<file path="src/rtl/burst_mode_proc.sv">
// Burst processor: collects NUM unsigned elements, then streams NUM signed results
// (prefix sum, difference from e0, ascending or descending sort). Define BURST_MODE_SAT_EN to clamp results.
module burst_mode_proc #(
  parameter int DW  = 4,
  parameter int NUM = 4,
  parameter int OW  = 6
) (
  input  logic          clk,
  input  logic          rst_n,
  input  logic          in_valid,
  input  logic [DW-1:0] in_number,
  input  logic [1:0]    mode,
  output logic          out_valid,
  output logic [OW-1:0] out_result,
  output logic [1:0]    dbg_state
);
  // Handshake: no ready. An element is taken on every edge that samples in_valid=1 in IDLE or IN;
  // out_valid marks a result on out_result for exactly NUM contiguous cycles, out_result is 0 otherwise.
  localparam int FW = DW + $clog2(NUM) + 1;
  localparam int CW = $clog2(NUM);
  localparam int MW = (FW > OW) ? FW : OW;

  typedef enum logic [1:0] {S_IDLE, S_IN, S_CALC, S_OUT} state_t;

  state_t                state_q, state_d;
  logic [1:0]            mode_q, mode_d;
  logic [CW-1:0]         cnt_q, cnt_d;
  logic [DW-1:0]         buf_q [NUM];
  logic [DW-1:0]         buf_d [NUM];
  logic signed [FW-1:0]  res_q [NUM];
  logic signed [FW-1:0]  res_d [NUM];

  logic                  take;
  logic [1:0]            ins_mode;
  logic [CW-1:0]         ins_n;
  logic [NUM-1:0]        gt;
  logic [NUM-1:0]        gt_prev;
  logic [DW-1:0]         ins_buf [NUM];
  logic signed [FW-1:0]  calc_res [NUM];
  logic signed [FW-1:0]  acc;

  function automatic logic signed [FW-1:0] ext(input logic [DW-1:0] x);
    return $signed({{(FW-DW){1'b0}}, x});
  endfunction

`ifdef BURST_MODE_SAT_EN
  localparam logic signed [MW-1:0] SMAX = {{(MW-OW+1){1'b0}}, {(OW-1){1'b1}}};
  localparam logic signed [MW-1:0] SMIN = ~SMAX;
`endif

  function automatic logic [OW-1:0] reduce(input logic signed [FW-1:0] v);
    logic signed [MW-1:0] x;
    x = MW'(v);
`ifdef BURST_MODE_SAT_EN
    if (x > SMAX) return SMAX[OW-1:0];
    if (x < SMIN) return SMIN[OW-1:0];
    return x[OW-1:0];
`else
    return x[OW-1:0];
`endif
  endfunction

  // Sort modes insert into the already-ordered prefix; equal keys land after existing ones.
  assign ins_mode = (state_q == S_IDLE) ? mode : mode_q;
  assign ins_n    = (state_q == S_IDLE) ? '0 : cnt_q;
  assign gt_prev  = {gt[NUM-2:0], 1'b0};

  always_comb begin
    for (int j = 0; j < NUM; j++) begin
      gt[j] = (CW'(j) < ins_n) && (buf_q[j] > in_number);
    end
    for (int j = 0; j < NUM; j++) begin
      ins_buf[j] = in_number;
      if (ins_mode[1]) begin
        if ((CW'(j) < ins_n) && !gt[j]) ins_buf[j] = buf_q[j];
        else if (gt_prev[j])            ins_buf[j] = buf_q[(j == 0) ? 0 : j-1];
      end else if (CW'(j) != ins_n) begin
        ins_buf[j] = buf_q[j];
      end
    end
  end

  always_comb begin
    acc = '0;
    for (int i = 0; i < NUM; i++) begin
      acc = acc + ext(buf_q[i]);
      case (mode_q)
        2'd0:    calc_res[i] = acc;
        2'd1:    calc_res[i] = ext(buf_q[i]) - ext(buf_q[0]);
        2'd2:    calc_res[i] = ext(buf_q[i]);
        default: calc_res[i] = ext(buf_q[NUM-1-i]);
      endcase
    end
  end

  always_comb begin
    state_d = state_q;
    mode_d  = mode_q;
    cnt_d   = cnt_q;
    buf_d   = buf_q;
    res_d   = res_q;
    take    = 1'b0;
    case (state_q)
      S_IDLE: if (in_valid) begin
        take    = 1'b1;
        mode_d  = mode;
        cnt_d   = CW'(1);
        state_d = S_IN;
      end
      S_IN: begin
        if (in_valid) begin
          take  = 1'b1;
          cnt_d = cnt_q + CW'(1);
          if (cnt_q == CW'(NUM-1)) begin
            cnt_d   = '0;
            state_d = S_CALC;
          end
        end else begin
          cnt_d   = '0;
          state_d = S_IDLE;
        end
      end
      S_CALC: begin
        res_d   = calc_res;
        cnt_d   = '0;
        state_d = S_OUT;
      end
      default: begin
        cnt_d = cnt_q + CW'(1);
        if (cnt_q == CW'(NUM-1)) begin
          cnt_d   = '0;
          state_d = S_IDLE;
        end
      end
    endcase
    if (take) buf_d = ins_buf;
  end

  always_ff @(posedge clk or negedge rst_n) begin
    if (!rst_n) begin
      state_q <= S_IDLE;
      mode_q  <= '0;
      cnt_q   <= '0;
      for (int i = 0; i < NUM; i++) begin
        buf_q[i] <= '0;
        res_q[i] <= '0;
      end
    end else begin
      state_q <= state_d;
      mode_q  <= mode_d;
      cnt_q   <= cnt_d;
      buf_q   <= buf_d;
      res_q   <= res_d;
    end
  end

  assign out_valid  = (state_q == S_OUT);
  assign out_result = (state_q == S_OUT) ? reduce(res_q[cnt_q]) : '0;
  assign dbg_state  = state_q;

endmodule

</file>
<file path="config.mk">
export PLATFORM = asap7
export DESIGN_NAME = burst_mode_proc
export DESIGN_NICKNAME = d
export VERILOG_FILES = /design/src/rtl/burst_mode_proc.sv
export SDC_FILE = /design/constraint.sdc
export NUM_CORES = 1
export LEC_CHECK = 0
export BUFFER_PORTS_ARGS = -buffer_cell BUFx2_ASAP7_75t_R
export CAP_MARGIN = 20
export CORE_ASPECT_RATIO = 1.5
export CORE_MARGIN = 0.75
export CORE_UTILIZATION = 45
export CORNER = WC
export CTS_CLUSTER_DIAMETER = 30
export DETAILED_ROUTE_END_ITERATION = 7
export PLACE_DENSITY = 0.71
export SETUP_SLACK_MARGIN = 10.0
export SYNTH_ARGS = -nofsm -noshare
export SYNTH_HDL_FRONTEND = slang
export SYNTH_SLANG_ARGS = --single-unit
export TNS_END_PERCENT = 100
</file>
<file path="constraint.sdc">
# times in ps, capacitances in fF
create_clock -name clk -period 1470 [get_ports clk]
set_clock_uncertainty 5 [all_clocks]
set_input_delay 294 -clock clk [delete_from_list [all_inputs] [get_ports clk]]
set_output_delay 294 -clock clk [all_outputs]
set_load 3 [all_outputs]
</file>
==> results.toml, run 1 <==
[finish]
mostFrequentLayoutCell = "INVx1"
area_growth_pct = 9.24
final_cell_mix = "46 x INVx1, 44 x DFFASRHQNx1, 44 x TIEHIx1"
drive_above_1_share_pct = 32.9
finalNetCount = 464
diodes = 0
num-fill-cells = 604

[grt]
grt_max_degree = 34
grt_pass1_vias = 3412
overflow = 0
grt_usage_pct = 8.57
grt_pass1_wl_um = 1680

[clock_tree]
clkLatencyLatePin_ps = 84
post_cts_resized = 0
clk_transition_reported_paths_ps = 40
clkSinkCount = 44
postCtsSetupRepairBufs = 0
cts_tree = "done"
clockBufferDepth = 2
cts_buffers = 5
htree_levels = 2
ctsHoldBuffers = 0
root_buffer = "BUFx4"

[synthesis]
synth.area.top_cells = "DFFASRHQNx1 32%, OA211x2 7.6%, FAx1 5.9%, AOI21x1 5.8%, NAND2x1 5.4%"
ys_warn_count = 1
ys_ff_latch = 44
netlist_instances = 394
ys.flop_type = "DFFASRHQNx1"
ys_types = 38
avgSynthCellArea_um2 = 0.132
yosys.area.top_type = "DFFASRHQNx1"
yosysSeqAreaShare_pct = 32.0
syn_area_um2 = 52.1
async_flop_share_pct = 100
synth_top_area_share_pct = 32.0

[placement]
dp.final_hpwl_um = 809
gp_congestion = 0.566
portBuffers = 17

[drt]
first_pass_iters = 4
wl_per_cell_um = 1.88
wirelength_um = 1010
dr_total_vias = 3600
vias_per_cell = 6.70
drtIter0Drc = 128
final_antenna_net_count = 0
drc = 0

[setup_path]
cpMaxStageDelayCell = "FAx1"
cp-startpoint = "buf_q[13]"
path_max_fanout = 8
cp_common_cell = "FAx1"
r2r_slack_ps = 508
reg2reg_depth = 12
cp-endpoint = "res_q[3]"
path_cells = "INVx1, FAx1, FAx1, INVx1, FAx1, FAx1, INVx1, FAx1, OA21x2, OA211x2, OAI21x1, OA21x2"
worstSetupPathType = "reg2reg"
r2r-end = "res_q[3]"
cp.arrival_ps = 1014
crit_path_end_kind = "register"
start_kind = "register"
slowest_delay_ps = 149
cp.required_ps = 1522
rr_startpoint = "buf_q[13]"

[sta]
fin_crit_sh_pct = 65.5
grt_setup_unrepaired = "no"
maxClockFrequency_mhz = 1040
hold_violations = 0
min_period_ps = 962
finalSetupViolCount = 0
tightest_slew_ps = 210
fin_setup_tns_ps = 0
maxSlewViolCount = 0
relSlewSlack_pct = 34.3

[worst_hold_path]
min_path_type = "reg2reg"

[floorplanning]
die_h_um = 14.7
die_area_um2 = 151
rows = 48
ios = 18
core_area_um2 = 113
die_w_um = 10.3
initial_utilization_pct = 45.9

[outcome]
status = "completed"

[flow_run]
maxCapViolCount = 0
-- cell families (layout without fill, tap and decap cells) --
kind of cell	Yosys count	in the layout	share of synthesized area (%)
XOR/XNOR	10	10	3.14
AO/OA/AOI/OAI	134	134	29.7
flip-flops	44	44	32.0
AND/OR/NAND/NOR	110	110	19.0
buffers and inverters	74	78	8.57
adder cells (fa/ha/maj)	21	21	7.39
other	1	44	0.0840
-- synth_stat cells, types with 11 or more instances --
master,number
OA21x2,22
AND2x2,21
FAx1,15
NOR2x1,11
AOI21x1,26
OR3x1,16
BUFx2,17
NAND2x1,32
OR2x2,13
DFFASRHQNx1,44
INVx1,46
AO21x1,20
OA211x2,34
OAI21x1,13
-- sequential cells by signal (all words and copies together) (netlist names) --
register and count:
mode_q 2, buf_q 16, cnt_q 2, res_q 22
dbg_state 2
-- worst min path at each step --
stage | startpoint | to | slack, ps | cells after the start
detailed placement | res_q[0] | res_q[0] | 78 | 1
global placement | res_q[0] | res_q[0] | 77 | 1
finish | res_q[0] | res_q[0] | 77 | 1
floorplan | res_q[11] | res_q[11] | 74 | 1
global route | res_q[0] | res_q[0] | 80 | 1
CTS | res_q[0] | res_q[0] | 77 | 1
-- worst max-delay path, delay by kind of cell, from the launching register on --
family          cells  cell delay [ps]
compound gates      4              146
fa+ha+maj           5              499
buf+inv             3              135
flops               1              148
-- area by class of cell --
class	instances	area, µm²	area share, %
tap	96	2.80	4.92
sequential	44	16.7	29.3
clock buffer	7	0.758	1.33
inverter	47	2.07	3.64
multi-input combinational	275	30.9	54.3
timing repair buffer	23	1.68	2.95
clock inverter	1	0.0875	0.154
tie	44	1.92	3.38
-- routing by layer --
layer | wire (µm) | up-vias | track usage [%]
M7 | 0 | - | 0
M6 | 0 | 0 | 0
M5 | 24 | 0 | 2.33
M4 | 58 | 25 | 1.50
M3 | 587 | 179 | 20.5
M2 | 338 | 2029 | 16.7
M1 | - | 1367 | -
-- metrics by stage --
step	area, µm²	hold WS [ps]	util [%]	instances	setup slack (ps)
after floorplan	53.9	73.6	-	437	580
after global placement	56.0	77.2	49.4	529	529
after detailed placement	56.0	77.9	49.4	529	511
after CTS	56.9	77.2	50.2	537	505
after global routing	56.9	80.0	50.2	537	458
final	56.9	77.0	50.2	537	508
Power of run 1 is left out: the tool's default activity adds up to more than one toggle a clock period on the data nets, which glitch-free logic cannot reach.
==> run 2, diff against run 1 <==
--- a/config.mk
+++ b/config.mk
@@ -5,6 +5,7 @@
 export SDC_FILE = /design/constraint.sdc
 export NUM_CORES = 1
 export LEC_CHECK = 0
+export ABC_AREA = 1
 export BUFFER_PORTS_ARGS = -buffer_cell BUFx2_ASAP7_75t_R
 export CAP_MARGIN = 20
 export CORE_ASPECT_RATIO = 1.5
@@ -13,7 +14,7 @@
 export CORNER = WC
 export CTS_CLUSTER_DIAMETER = 30
 export DETAILED_ROUTE_END_ITERATION = 7
-export PLACE_DENSITY = 0.71
+export PLACE_DENSITY = 0.7
 export SETUP_SLACK_MARGIN = 10.0
 export SYNTH_ARGS = -nofsm -noshare
 export SYNTH_HDL_FRONTEND = slang
==> constraint.sdc (replaced) <==
# times in ps, capacitances in fF
create_clock -name clk -period 1005 [get_ports clk]
set_clock_uncertainty 5 [all_clocks]
set_input_delay 201 -clock clk [delete_from_list [all_inputs] [get_ports clk]]
set_output_delay 201 -clock clk [all_outputs]
set_load 3 [all_outputs]
==> run 2 against run 1 <==
Net effect:
- register-to-register slack worse by 410 ps
- utilization is 0.87 points lower
- synthesized area is 8.9% higher
- synthesized cell count is 11% higher
- sequential cell count stayed put
- critical path depth is 3 lower
- die area is 7.8% higher
- non-clock buffer count stayed put
==> results.toml, run 2 <==
[grt]
overflow = 0
grt_usage_pct = 9.05
grt_pass1_wl_um = 1830
grt_max_degree = 26
grt_pass1_vias = 3701

[sta]
fin_ws_ps = 99.2
relSlewSlack_pct = 21.3
fin_setup_tns_ps = 0
finalSetupViolCount = 0
hold_violations = 0
tightest_slew_ps = 252
grt_setup_unrepaired = "no"
maxSlewViolCount = 0
fin_crit_sh_pct = 90.1
maxClockFrequency_mhz = 1100
min_period_ps = 906

[synthesis]
ys.flop_type = "DFFASRHQNx1"
avgSynthCellArea_um2 = 0.130
synth_common_cells = "54 x INVx1, 50 x NAND2x1, 44 x DFFASRHQNx1, 35 x AOI21x1, 28 x NOR2x1"
syn_area_um2 = 56.7
ys_types = 34
yosysSeqAreaShare_pct = 29.4
yosysMostFrequentCell = "INVx1"
ys_warn_count = 1
synth.area.top_cells = "DFFASRHQNx1 29%, NAND2x1 7.7%, AOI21x1 7.2%, AOI22x1 6.2%, FAx1 5.4%"
ys_ff_latch = 44
netlist_instances = 437
yosys.area.top_type = "DFFASRHQNx1"
async_flop_share_pct = 100
synth_top_area_share_pct = 29.4

[outcome]
status = "completed"

[floorplanning]
die_area_um2 = 163
ios = 18
initial_utilization_pct = 46.0
core_area_um2 = 123
die_h_um = 15.2
rows = 50
die_w_um = 10.7

[setup_path]
start_kind = "register"
r2r_slack_ps = 99
cp.required_ps = 1047
worstSetupPathType = "reg2reg"
reg2reg_depth = 9
cp.arrival_ps = 948
path_max_fanout = 7
crit_path_end_kind = "register"

[clock_tree]
htree_levels = 2
cts_buffers = 5
root_buffer = "BUFx4"
clk_transition_reported_paths_ps = 40
post_cts_resized = 0
clkLatencyLatePin_ps = 83
cts_tree = "done"
clockBufferDepth = 2
postCtsSetupRepairBufs = 0
clkSinkCount = 44
ctsHoldBuffers = 0

[finish]
num-fill-cells = 653
largest_register = "res_q"
area_growth_pct = 7.10
mostFrequentLayoutCell = "INVx1"
final-seq-area_um2 = 16.7
reg_top3 = "res_q (22), buf_q (16)"
largest_reg_flops = 22
multi_input_area_um2 = 34.0
drive_above_1_share_pct = 19.8
finalNetCount = 502
diodes = 0
final_cell_mix = "53 x INVx1, 50 x NAND2x1, 44 x DFFASRHQNx1, 44 x TIEHIx1, 35 x AOI21x1"

[drt]
final_antenna_net_count = 0
drc = 0
vias_per_cell = 6.66
wirelength_um = 1140
drtIter0Drc = 108
wl_per_cell_um = 1.96
first_pass_iters = 4
dr_total_vias = 3858

[flow_run]
maxCapViolCount = 0

[power_and_ir_drop]
leakage_uw = 0.502
pwr_density_cell_nw_per_um2 = 7180
vdd_drop_max_mv = 1.56

[worst_hold_path]
min_path_type = "reg2reg"
min_path_cells = 1

[placement]
portBuffers = 17
dp_slack_ps = 110
dp.final_hpwl_um = 944
gp_congestion = 0.615
==> run 2: changes by cell type after synthesis, sizes merged, moves of 13 or more <==
cell,previous run,this run
NAND2,32,54
OA211,34,2
INV,47,60
AOI22,1,24
OAI21,13,26
NOR2,12,28
==> run 2: kinds of logic after synthesis <==
group	share of synthesized area [%]
compound gates	30.2
xor+xnor	1.70
fa+ha+maj	5.40
buf+inv	10.6
flops	29.4
other cells	0.0771
simple gates	22.6
==> run 2: power by group <==
group          switching, µW  total (µW)  internal (µW)
Combinational            170         302            131
Clock                   12.8        23.9           11.2
Sequential              37.8         110           72.3
Total                    221         436            214
==> run 2: layer usage <==
layer,global-route usage [%],routed length (µm)
M2,16.7,358
M3,22.4,682
M4,1.42,59
M5,2.56,35
M6,0,0
M7,0,0
==> run 2: worst max-delay path, cell delays in order, from the launching register on <==
cell and delay (ps):
DFFASRHQNx1 136, INVx1 96, FAx1 171, FAx1 172
FAx1 64, INVx1 34, FAx1 93, OR3x1 50
AND4x1 27, AOI22x1 21
==> run 2: path summary, 6_finish.rpt <==
check                      startpoint         to
max                         buf_q[14]   res_q[3]
min                          res_q[9]   res_q[9]
max reg2reg                 buf_q[14]   res_q[3]
min reg2reg                  res_q[9]   res_q[9]
max in group asynchronous       rst_n  res_q[23]
min in group asynchronous       rst_n   buf_q[8]
==> run 2: layout make-up <==
| cell class | instances | area share (%) |
|---|---|---|
| inverter | 60 | 4.49 |
| tie | 44 | 3.17 |
| clock buffer | 8 | 1.37 |
| multi-input combinational | 300 | 56.0 |
| sequential | 44 | 27.5 |
| timing repair buffer | 23 | 2.76 |
| tap | 100 | 4.80 |
==> run 2: per-stage QoR <==
stage | power, µW | std cells | instance area (µm²) | hold slack (ps) | util [%]
final | 436 | 579 | 60.7 | 76.8 | 49.3
after global routing | 455 | 579 | 60.7 | 80.1 | 49.3
after CTS | 437 | 579 | 60.7 | 77.9 | 49.3
after detailed placement | 413 | 571 | 59.9 | 78.4 | 48.6
after global placement | 410 | 571 | 59.9 | 76.8 | 48.6
after floorplan | 392 | 480 | 58.6 | 73.7 | -
(Power assumes the default switching activity.)
